File: src/rtl/dsm_interp_feeder.sv
// Purpose: buffers signed PCM samples and drives a linear (first-order-hold) ramp plus clk_en strobe to the DSM DAC.
// Latency: a sample popped at a span boundary is reached exactly by dsm_in one span (2**OSR_LOG2 strobes) later.
// Backpressure: s_ready (registered) drops while the FIFO is full; an empty FIFO at a span boundary holds dsm_in and pulses underrun.
module dsm_interp_feeder #(
    parameter int WIDTH      = 16,
    parameter int CLK_DIV    = 4,
    parameter int OSR_LOG2   = 6,
    parameter int FIFO_DEPTH = 4
) (
    input  logic                          clk,
    input  logic                          rst,
    input  logic [WIDTH-1:0]              s_data,
    input  logic                          s_valid,
    output logic                          s_ready,
    output logic [WIDTH-1:0]              dsm_in,
    output logic                          clk_en,
    output logic                          underrun,
    output logic [$clog2(FIFO_DEPTH):0]   fifo_level
);

    localparam int DW   = $clog2(CLK_DIV);
    localparam int AW   = $clog2(FIFO_DEPTH);
    localparam int LW   = AW + 1;
    localparam int ACCW = WIDTH + OSR_LOG2 + 1;

    typedef enum logic [1:0] {IDLE, RUN, HOLD} state_t;

    // strobe divider and span phase
    logic [DW-1:0]       div_q;
    logic [OSR_LOG2-1:0] ph_q;
    logic                clk_en_q;
    logic                tick;
    logic                wrap;

    // input FIFO
    logic [WIDTH-1:0]    mem_q [FIFO_DEPTH];
    logic [AW-1:0]       wptr_q;
    logic [AW-1:0]       rptr_q;
    logic [LW-1:0]       cnt_q;
    logic [LW-1:0]       cnt_d;
    logic                s_ready_q;
    logic                push;
    logic                pop;
    logic                empty;
    logic [WIDTH-1:0]    head;

    // interpolator
    state_t              state_q;
    logic [WIDTH-1:0]    cur_q;
    logic [WIDTH:0]      delta_q;
    logic [ACCW-1:0]     acc_q;
    logic                underrun_q;
    logic [ACCW-1:0]     cur_scaled;
    logic [ACCW-1:0]     delta_ext;

    assign tick  = (div_q == DW'(CLK_DIV - 1));
    assign wrap  = tick && (ph_q == {OSR_LOG2{1'b1}});

    assign empty = (cnt_q == '0);
    assign push  = s_valid && s_ready_q;
    // pop decision uses pre-push occupancy, so a same-cycle push is never fall-through
    assign pop   = wrap && !empty;
    assign head  = mem_q[rptr_q];

    // cur scaled to accumulator precision, and delta sign-extended to it
    assign cur_scaled = {cur_q[WIDTH-1], cur_q, {OSR_LOG2{1'b0}}};
    assign delta_ext  = {{OSR_LOG2{delta_q[WIDTH]}}, delta_q};

    // Divider counts 0..CLK_DIV-1; clk_en is the registered tick, phase advances per tick
    always_ff @(posedge clk or negedge rst) begin
        if (!rst) begin
            div_q    <= '0;
            ph_q     <= '0;
            clk_en_q <= 1'b0;
        end else begin
            clk_en_q <= tick;
            if (tick) begin
                div_q <= '0;
                ph_q  <= ph_q + OSR_LOG2'(1);
            end else begin
                div_q <= div_q + DW'(1);
            end
        end
    end

    // Next FIFO occupancy: simultaneous push and pop leave the level unchanged
    always_comb begin
        cnt_d = cnt_q;
        case ({push, pop})
            2'b10:   cnt_d = cnt_q + LW'(1);
            2'b01:   cnt_d = cnt_q - LW'(1);
            default: cnt_d = cnt_q;
        endcase
    end

    // FIFO pointers, level and registered not-full flag
    always_ff @(posedge clk or negedge rst) begin
        if (!rst) begin
            wptr_q    <= '0;
            rptr_q    <= '0;
            cnt_q     <= '0;
            s_ready_q <= 1'b0;
        end else begin
            if (push) wptr_q <= wptr_q + AW'(1);
            if (pop)  rptr_q <= rptr_q + AW'(1);
            cnt_q     <= cnt_d;
            s_ready_q <= (cnt_d != LW'(FIFO_DEPTH));
        end
    end

    // FIFO storage; contents are don't-care once the pointers are reset
    always_ff @(posedge clk) begin
        if (push) mem_q[wptr_q] <= s_data;
    end

    // Interpolator FSM: restart each span at cur, ramp by delta per strobe toward head
    always_ff @(posedge clk or negedge rst) begin
        if (!rst) begin
            state_q    <= IDLE;
            cur_q      <= '0;
            delta_q    <= '0;
            acc_q      <= '0;
            underrun_q <= 1'b0;
        end else begin
            underrun_q <= 1'b0;
            if (wrap) begin
                acc_q <= cur_scaled;
                if (!empty) begin
                    delta_q <= {head[WIDTH-1], head} - {cur_q[WIDTH-1], cur_q};
                    cur_q   <= head;
                    state_q <= RUN;
                end else begin
                    delta_q <= '0;
                    if (state_q != IDLE) begin
                        state_q    <= HOLD;
                        underrun_q <= 1'b1;
                    end
                end
            end else if (tick) begin
                acc_q <= acc_q + delta_ext;
            end
        end
    end

    // floor(acc / 2**OSR_LOG2), truncated to the DAC width
    assign dsm_in     = acc_q[OSR_LOG2 +: WIDTH];
    assign clk_en     = clk_en_q;
    assign underrun   = underrun_q;
    assign fifo_level = cnt_q;
    assign s_ready    = s_ready_q;

endmodule

File: config.mk
export PLATFORM = ihp-sg13g2
export DESIGN_NAME = dsm_interp_feeder
export DESIGN_NICKNAME = d
export VERILOG_FILES = /design/src/rtl/dsm_interp_feeder.sv
export SDC_FILE = /design/constraint.sdc
export NUM_CORES = 1
export LEC_CHECK = 0
export ABC_CLOCK_PERIOD_IN_PS = 2660
export BUFFER_PORTS_ARGS = -buffer_cell sg13g2_buf_2
export CORE_UTILIZATION = 61
export DETAILED_ROUTE_END_ITERATION = 10
export GPL_TIMING_DRIVEN = 0
export PLACE_DENSITY = 0.86
export SYNTH_ARGS = -nofsm -noshare
export SYNTH_HDL_FRONTEND = slang
export SYNTH_SLANG_ARGS = --single-unit
File: constraint.sdc
create_clock -name clk -period 2.66 [get_ports clk]
set_input_delay 0.266 -clock clk [delete_from_list [all_inputs] [get_ports clk]]
set_output_delay 0.266 -clock clk [all_outputs]
set_load 0.02 [all_outputs]
==> results_dict.tcl, run 1 <==
set metrics [dict create \
    outcome "finished, violations left" \
    violations "fanout limit" \
    hold_path_class "in2reg" \
    synth_flop_cell "dfrbpq_1" \
    worst-path-stages 16 \
    period_share_pct 91.92 \
    power.total_w 0.007490 \
    cts.sinks 139 \
    critPathCapture "delta_q[14]" \
    syn_inst 753 \
    ys_seq_area_share_pct 50.06 \
    grtUsageTotal_pct 10.51 \
    pwr_density_cell_nw_per_um2 459.5 \
    cpPeakStageDelay_ns 0.26 \
    endpoint_kind "flop" \
    place_area_um2 14710 \
    drv_fanout 1 \
    clkLatencyLatePin_ns 0.37 \
    cp_max_fo 8 \
    num_vias 5989 \
    dr.pass1.iters 4 \
    numCtsBuffers 49 \
    drt_iter0_markers 391 \
    layout_commonest_cell "dfrbpq_1" \
    finalHoldViolCount 0 \
    synth_top_area_share_pct 50.06 \
    core-area_um2 21940 \
    finalMaxSlewViolations 0 \
    synth_largest_area_cell "dfrbpq_1" \
    min_from "s_data[11]" \
    avgSynthCellArea_um2 18.07 \
    grt_pass1_vias 6039 \
    period_needed_ns 2.445 \
    utilization_pct 74.31 \
    cts_root_buffer "buf_8" \
    hpwlAfterDp_um 17770 \
    fp.dieH_um 184.3 \
    max_slew.worst_pin.slew_ns 0.4824 \
    reg2reg_to "delta_q[14]" \
    critPathKind "reg2reg" \
    path_cells "buf_16, buf_4, mux4_1, buf_1, buf_1, and2_1, o21ai_1, nand2_1, a221oi_1, a221oi_1, o21ai_1, nand4_1, nand4_1, and2_1, mux2_1, o21ai_1" \
    peakVddDrop_v 0.008895 \
    crit_arrival_ns 2.68 \
    ys_ff_latch 139 \
    ant_nets 0 \
    layout_common_cells "dfrbpq_1 (139), buf_1 (99), mux2_1 (76), tiehi (64), o21ai_1 (58)" \
    max_freq_mhz 409.0 \
    drc 0 \
    crit_slowest_cell "mux4_1" \
    synth_area_um2 13600 \
    antenna_found_initial 0 \
    initial_core_util_pct 62.02 \
    crit_top_cell "o21ai_1" \
    crit_path_start "rptr_q[0]" \
    max-clock-path-buffers 3 \
    clk_pin_slew_ns 0.02 \
    finalClockSkew_ns 0.008814 \
    rsz0062_at_grt "false" \
    vias_per_cell 6.258 \
    grt_overflow 0 \
    cts_tree "done" \
    design.die.area_um2 33980 \
    synth.area.top_cells "dfrbpq_1 (50%), mux2_1 (10%), mux4_1 (4.5%), xnor2_1 (4.2%), o21ai_1 (3.9%)" \
    cp-start-kind "flop" \
    nets 967 \
    rows 39 \
    drive_gt1_share_pct 10.14 \
    globalplace.congestion 0.4768 \
    io_pins 41 \
    drt-total-wl_um 25660 \
    diodes 0 \
    maxCapViolCount 0 \
    relSlewSlack_pct 80.76 \
    nWellTaps 0 \
    fin_area_um2 16300 \
    r2r_slack_ns 0.21 \
    grt_max_degree 17 \
    path_buf_inv 4 \
    path_delay_family "simple AND/OR/NAND/NOR gates" \
    ys_warn_count 1 \
    grt_pass1_wl_um 40810 \
    area_growth_pct 19.82 \
    setup_viol 0 \
    ys_types 32 \
    fin_setup_tns_ns 0 \
    wire_per_inst_um 26.82 \
    cp.required_ns 2.90 \
    p_leak_nw 478.2 \
    die_x_um 184.3 \
    r2r_start "rptr_q[0]" \
    h-tree-depth 5 \
    io_buffers 40 \
    rr_worst_depth 16 \
]
timing repair:
action,CTS,global route
endpoints found under the setup margin,4,4
setup buffers,0,1
resized for setup,2,2
gates cloned,0,0
hold buffers,0,0
pin swaps,0,1
sequential cells by signal, summed over array words and instances, names as in the netlist:
name / flops
acc_q: 22
clk_en: 1
cur_q: 16
delta_q: 17
div_q: 2
fifo_level: 3
mem_q: 64
ph_q: 6
rptr_q: 2
s_ready: 1
state_q: 2
underrun: 1
wptr_q: 2
how the worst min path moves through the flow:
stage / endpoint / cells after the start
2_1_floorplan: div_q[0] / 1
3_3_place_gp: div_q[1] / 1
3_5_place_dp: div_q[0] / 1
4_1_cts: mem_q[3][6] / 2
5_1_grt: mem_q[1][11] / 2
6_report: mem_q[2][11] / 2
metal layers:
metal	GRT usage [%]	share of wire, %	up-vias	wire length, µm
Metal5	0	0.16	-	42
Metal4	0.3444	5.5	7	1417
Metal1	-	-	3053	-
Metal2	27.70	53	2696	13710
Metal3	15.40	41	233	10490
report_power, final:
part	internal, W	switching, W
logic	0.000641	0.000517
clock network	0.00179	0.000777
registers	0.00355	0.000206
total	0.00599	0.00150
cells in the mapped netlist, drive strengths merged (3+ instances only):
cell,instances
xnor2,39
and3,7
o21ai,58
a21oi,40
and2,19
nor4,3
nor3,18
mux4,16
nor2b,23
a22oi,24
nand2,52
buf,64
dfrbpq,139
or2,8
nor2,32
nand2b,23
mux2,76
xor2,10
a221oi,7
nand4,6
inv,45
a21o,7
nand3,28
nand3b,3
metrics by stage:
stage               hold slack, ns  cells  worst slack (ns)
global placement            0.2594    856            0.3809
floorplan                   0.2478    816            0.6772
global route               0.06487    957           0.04697
finish                      0.1080    957            0.2148
CTS                        0.08576    956           0.05311
detailed placement          0.2666    896           -0.1064
logic make-up (layout without fill, tap and decap cells):
| kind of cell | after synthesis | after routing | synth area share (%) |
|---|---|---|---|
| xor+xnor | 49 | 49 | 5.228 |
| buf+inv | 109 | 250 | 5.535 |
| other cells | 1 | 64 | 0.05335 |
| mux | 92 | 92 | 14.62 |
| simple gates | 227 | 227 | 14.66 |
| compound gates | 136 | 136 | 9.850 |
| flops | 139 | 139 | 50.06 |
cell type report:
cell class / count / area, µm²
Buffer: 64 / 508.0
Sequential cell: 139 / 6809
Timing Repair Buffer: 81 / 675.0
Clock buffer: 49 / 1504
Clock inverter: 11 / 59.88
Inverter: 45 / 244.9
Fill cell: 895 / 5636
Tie cell: 64 / 464.5
Multi-Input combinational cell: 504 / 6035
Note: power is estimated with default switching activity, not from simulation.
==> run 2: changes to the inputs <==
==> config.mk (replaced) <==
export PLATFORM = ihp-sg13g2
export DESIGN_NAME = dsm_interp_feeder
export DESIGN_NICKNAME = d
export VERILOG_FILES = /design/src/rtl/dsm_interp_feeder.sv
export SDC_FILE = /design/constraint.sdc
export NUM_CORES = 1
export LEC_CHECK = 0
export ABC_CLOCK_PERIOD_IN_PS = 2970
export BUFFER_PORTS_ARGS = -buffer_cell sg13g2_buf_2
export CORE_UTILIZATION = 66
export DETAILED_ROUTE_END_ITERATION = 10
export GPL_TIMING_DRIVEN = 0
export PLACE_DENSITY = 0.92
export SYNTH_ARGS = -nofsm -noshare
export SYNTH_HDL_FRONTEND = slang
export SYNTH_SLANG_ARGS = --single-unit
==> constraint.sdc (replaced) <==
create_clock -name clk -period 2.97 [get_ports clk]
set_input_delay 0.297 -clock clk [delete_from_list [all_inputs] [get_ports clk]]
set_output_delay 0.297 -clock clk [all_outputs]
set_load 0.02 [all_outputs]
==> run 2 against run 1 <==
  * The run still ends with fanout limit unresolved
  * Global-route usage rose by 1.7 points
  * Largest cell class unchanged
  * Total power fell by 9.8%
  * Register-to-register slack improved by 0.04 ns
  * Setup slack improved by 0.038 ns
  * First-iteration DRC count rose by 51%
  * Highest routed layer unchanged
  * Final area fell by 0.17%
  * Clock skew fell by 0.0029 ns
  * Critical endpoint unchanged
  * Die area fell by 6.2%
  * Largest power group unchanged
  * Sequential share of layout area rose by 0.070 points
==> results_dict.tcl, run 2 (synthesized netlist as in run 1, its figures left out) <==
set metrics [dict create \
    fp.dieH_um 178.6 \
    layout_common_cells "dfrbpq_1 (139), buf_1 (98), mux2_1 (76), tiehi (64), o21ai_1 (58)" \
    violations "fanout limit" \
    drt_iter0_markers 592 \
    r2r_slack_ns 0.25 \
    dp.cells 895 \
    wire_per_inst_um 29.59 \
    core-area_um2 20010 \
    p_int_w 0.005364 \
    power.total_w 0.006758 \
    grt_use_metal2_pct 33.86 \
    die_x_um 178.6 \
    outcome "finished, violations left" \
    drc 0 \
    ant_nets 0 \
    nets 965 \
    maxCapViolCount 0 \
    vias_per_cell 6.774 \
    metal4_usage_pct 0.8090 \
    hpwlAfterDp_um 19240 \
    clock_power_share_pct 34.0 \
    cp_max_fo 8 \
    pwr_density_cell_nw_per_um2 415.3 \
    grt_pass1_vias 6243 \
    endpoint_kind "flop" \
    reg_top3 "mem_q: 64 flops, acc_q: 22 flops, delta_q: 17 flops" \
    cts_tree "done" \
    grt_pass1_wl_um 44570 \
    layout_commonest_cell "dfrbpq_1" \
    numCtsBuffers 49 \
    path_delay_family "buffers and inverters" \
    h-tree-depth 5 \
    num_vias 6469 \
    globalplace.congestion 0.4709 \
    grt_most_used_layer "Metal2" \
    use_metal3_pct 16.37 \
    seqPwrFrac_pct 50.0 \
    cts_root_buffer "buf_8" \
    io_pins 41 \
    fin_setup_tns_ns 0 \
    max-clock-path-buffers 3 \
    crit_arrival_ns 2.94 \
    grtUsageTotal_pct 12.26 \
    io_buffers 40 \
    grt_overflow 0 \
    rr_worst_depth 14 \
    period_share_pct 91.48 \
    drt-total-wl_um 28260 \
    p_comb_share_pct 16.0 \
    cp.required_ns 3.20 \
    clk_pin_slew_ns 0.03 \
    path_buf_inv 4 \
    design.die.area_um2 31890 \
    rsz0062_at_grt "false" \
    clkLatencyLatePin_ns 0.37 \
    hold_path_class "in2reg" \
    diodes 0 \
    peakVddDrop_v 0.005820 \
    largest_register_ffs 64 \
    cts.sinks 139 \
    layout.cells.non_filler 955 \
    whs_ns 0.1441 \
    antenna_found_initial 0 \
    min_from "s_data[9]" \
    cpPeakStageDelay_ns 0.40 \
    crit_slowest_cell "mux4_1" \
    regMostFlops "mem_q" \
    rows 37 \
    critPathKind "reg2reg" \
    cts_hold_buf 0 \
    grt_max_degree 17 \
    post-cts-setup-buffers 0 \
    finalClockSkew_ns 0.005913 \
    reg2reg_to "delta_q[14]" \
    nWellTaps 0 \
    drive_gt1_share_pct 10.05 \
    initial_core_util_pct 68.00 \
    area_growth_pct 19.62 \
    fill_cells 679 \
    r2r_start "rptr_q[0]" \
    worstHoldEndpoint "mem_q[2][9]" \
    switching_share_pct 20.62 \
    drv_fanout 1 \
    dr.pass1.iters 5 \
    relSlewSlack_pct 80.05 \
    period_needed_ns 2.717 \
    setup_viol 0 \
    hold_path_depth 2 \
    path_cells "buf_16, buf_2, buf_1, buf_1, mux4_1, nor2b_1, nor2_1, and2_1, o21ai_1, nand4_1, nand4_1, and2_1, mux2_1, o21ai_1" \
    p_sw_w 0.001394 \
    cp-start-kind "flop" \
    max_slew.worst_pin.slew_ns 0.5002 \
    finalHoldViolCount 0 \
    p_leak_nw 373.1 \
    max_freq_mhz 368.0 \
    finalMaxSlewViolations 0 \
]
[run 2: changes by cell type in the layout (fill, tap and decap cells not counted), sizes merged]
cell,change
buf,-2
[run 2: worst max path at each step]
stage | start | depth (start not counted) | end | slack (ns)
2_1_floorplan | rptr_q[0] | 14 | delta_q[14] | 0.99
3_3_place_gp | rptr_q[0] | 13 | delta_q[14] | 0.69
3_5_place_dp | rptr_q[0] | 14 | delta_q[14] | 0.18
4_1_cts | rptr_q[0] | 14 | delta_q[14] | 0.13
5_1_grt | rptr_q[0] | 15 | delta_q[14] | 0.12
6_report | rptr_q[0] | 14 | delta_q[14] | 0.25
[run 2: power groups by stage]
stage / logic (W) / registers (W) / clock network [W]
global route: 0.00116 / 0.00341 / 0.00239
global placement: 0.000954 / 0.00334 / 0
finish: 0.00108 / 0.00338 / 0.00230
detailed placement: 0.00103 / 0.00338 / 0
floorplan: 0.000797 / 0.00332 / 0
CTS: 0.00107 / 0.00338 / 0.00230
[run 2: stage by stage]
| step | utilization, % | instance area, µm² | setup WS, ns |
|---|---|---|---|
| 2_1_floorplan | - | 14060 | 0.9872 |
| 3_3_place_gp | 72.10 | 14420 | 0.6916 |
| 3_5_place_dp | 73.52 | 14710 | 0.1848 |
| 4_1_cts | 81.34 | 16270 | 0.1327 |
| 5_1_grt | 81.34 | 16270 | 0.1174 |
| 6_report | 81.34 | 16270 | 0.2530 |
[run 2: layout make-up]
| type | instances | area [µm²] | area share [%] |
|---|---|---|---|
| Timing Repair Buffer | 79 | 647.7 | 3.980 |
| Clock buffer | 49 | 1504 | 9.243 |
| Buffer | 64 | 508.0 | 3.122 |
| Clock inverter | 11 | 59.88 | 0.3679 |
| Multi-Input combinational cell | 504 | 6035 | 37.08 |
| Sequential cell | 139 | 6809 | 41.84 |
| Tie cell | 64 | 464.5 | 2.854 |
| Inverter | 45 | 244.9 | 1.505 |
[run 2: what timing repair did]
action / 4_1_cts / 5_1_grt
hold endpoints to repair: 0 / 0
endpoints found under the setup margin: 0 / 3
resized for setup: 0 / 1
[run 2: metal layers]
metal   wire [µm]  share of wire, %
Metal2      15200                54
Metal3      10910                39
Metal4       2146               7.6
Metal5          6             0.021
==> run 3: changes to the inputs <==
--- a/config.mk
+++ b/config.mk
@@ -7,6 +7,7 @@
 export LEC_CHECK = 0
 export ABC_CLOCK_PERIOD_IN_PS = 2970
 export BUFFER_PORTS_ARGS = -buffer_cell sg13g2_buf_2
+export CORE_ASPECT_RATIO = 1.75
 export CORE_UTILIZATION = 66
 export DETAILED_ROUTE_END_ITERATION = 10
 export GPL_TIMING_DRIVEN = 0
==> run 3 against run 2 <==
  * The run still ends with fanout limit unresolved
  * Critical path depth rose by 1
  * Final area rose by 0.16%
  * Global-route usage rose by 0.79 points
  * Non-clock buffer count rose by 3
  * Clock skew rose by 0.0036 ns
  * Setup slack got worse by 0.17 ns
  * Critical endpoint unchanged
  * Highest routed layer unchanged
==> results_dict.tcl, run 3 (synthesized netlist as in run 1, its figures left out) <==
set metrics [dict create \
    outcome "finished, violations left" \
    violations "fanout limit" \
    largest_register_ffs 64 \
    drive_gt1_share_pct 10.23 \
    cts_tree "done" \
    utilization_pct 81.48 \
    relSlewSlack_pct 80.98 \
    nets 968 \
    path_cells "buf_16, buf_2, mux4_1, o21ai_1, and3_1, a221oi_1, o21ai_1, a221oi_1, buf_2, o21ai_1, nand4_1, nand4_1, and2_1, mux2_1, o21ai_1" \
    layout_commonest_cell "dfrbpq_1" \
    drt_iter0_markers 706 \
    max-clock-path-buffers 3 \
    period_share_pct 97.32 \
    finalHoldViolCount 0 \
    initial_core_util_pct 68.01 \
    drt-total-wl_um 30560 \
    hpwlAfterDp_um 20430 \
    cts_hold_buf 0 \
    finalClockSkew_ns 0.009496 \
    grt_overflow 0 \
    reg_top3 "mem_q: 64 flops, acc_q: 22 flops, delta_q: 17 flops" \
    num_vias 6706 \
    design.die.area_um2 32280 \
    grt_pass1_vias 6477 \
    max_slew.worst_pin.slew_ns 0.4769 \
    cts_root_buffer "buf_8" \
    cp_max_fo 8 \
    p_leak_nw 379.5 \
    clk_pin_slew_ns 0.03 \
    dr.pass1.iters 5 \
    layout_setup_ws_ns 0.07956 \
    rows 49 \
    fp.dieH_um 224.9 \
    layout_common_cells "dfrbpq_1 (139), buf_1 (99), mux2_1 (76), tiehi (64), o21ai_1 (58)" \
    ant_nets 0 \
    area_growth_pct 19.81 \
    peakVddDrop_v 0.005407 \
    drc 0 \
    place_ws_ns 0.06106 \
    antenna_found_initial 0 \
    drv_fanout 1 \
    grt_pass1_wl_um 47110 \
    h-tree-depth 5 \
    grt_max_degree 17 \
    globalplace.congestion 0.4698 \
    pwr_density_cell_nw_per_um2 415.2 \
    max_freq_mhz 346.0 \
    clkLatencyLatePin_ns 0.37 \
    core-area_um2 20000 \
    period_needed_ns 2.890 \
    cpPeakStageDelay_ns 0.37 \
    nWellTaps 0 \
    grtUsageTotal_pct 13.05 \
    endpoint_kind "flop" \
    regMostFlops "mem_q" \
    critPathKind "reg2reg" \
    hold_path_class "in2reg" \
    cp-start-kind "flop" \
    crit_slowest_cell "mux4_1" \
    die_x_um 143.5 \
    crit_top_cell "o21ai_1" \
    fin_setup_tns_ns 0 \
    cts.sinks 139 \
    crit_arrival_ns 3.12 \
    finalMaxSlewViolations 0 \
    wire_per_inst_um 31.90 \
    io_pins 41 \
    setup_viol 0 \
    cp.required_ns 3.20 \
    vias_per_cell 7.000 \
    maxCapViolCount 0 \
    io_buffers 40 \
    diodes 0 \
    numCtsBuffers 49 \
]
[run 3: worst paths after layout]
path	start	to	slack [ns]	cells after the start
min in group asynchronous	rst	delta_q[5]	0.44	3
max in group asynchronous	rst	cur_q[14]	1.83	5
worst min-delay path	s_data[5]	mem_q[3][5]	0.14	2
worst max register to register	rptr_q[0]	delta_q[14]	0.08	15
worst min register to register	div_q[1]	div_q[1]	0.26	1
worst max-delay path	rptr_q[0]	delta_q[14]	0.08	15
[run 3: repair_timing]
| action | in CTS | in global routing |
|---|---|---|
| pin swaps | 0 | 1 |
| hold endpoints to repair | 0 | 0 |
| cloned | 0 | 0 |
| endpoints found under the setup margin | 4 | 2 |
| resized for setup | 1 | 1 |
| setup buffers | 0 | 2 |
[run 3: worst max-delay path: cells and delay by family (launching register included)]
kind | cells | cell delay (ns)
and+or+nand+nor | 4 | 0.74
AOI/OAI and AO/OA | 6 | 0.81
muxes | 2 | 0.54
DFF | 1 | 0.22
buffers and inverters | 3 | 0.43
[run 3: final cells by class]
type | instances | area, µm²
Clock inverter | 11 | 59.88
Inverter | 45 | 244.9
Sequential cell | 139 | 6809
Fill cell | 628 | 3705
Tie cell | 64 | 464.5
Multi-Input combinational cell | 504 | 6035
Clock buffer | 49 | 1504
Timing Repair Buffer | 82 | 673.1
Buffer | 64 | 508.0
[run 3: report_power, final]
group | switching, W | internal [W]
clock network | 0.000695 | 0.00161
registers | 0.000186 | 0.00318
logic | 0.000520 | 0.000575
[run 3: layer usage]
| layer | global-route usage (%) | vias to the layer above | wire length, µm |
|---|---|---|---|
| Metal4 | 5.140 | 26 | 4875 |
| Metal1 | - | 3055 | - |
| Metal5 | 0 | - | 81 |
| Metal3 | 14.93 | 535 | 9854 |
| Metal2 | 34.37 | 3090 | 15750 |
[run 3: metrics by stage]
step                      instances  power, W  cell area [µm²]  hold WS (ns)
after floorplan                 816  0.004119            14060        0.2478
after global placement          856  0.004292            14420        0.2597
after detailed placement        896  0.004399            14710        0.2608
after CTS                       956  0.006740            16280        0.1135
after global routing            958  0.006965            16300        0.1083
final                           958  0.006767            16300        0.1404
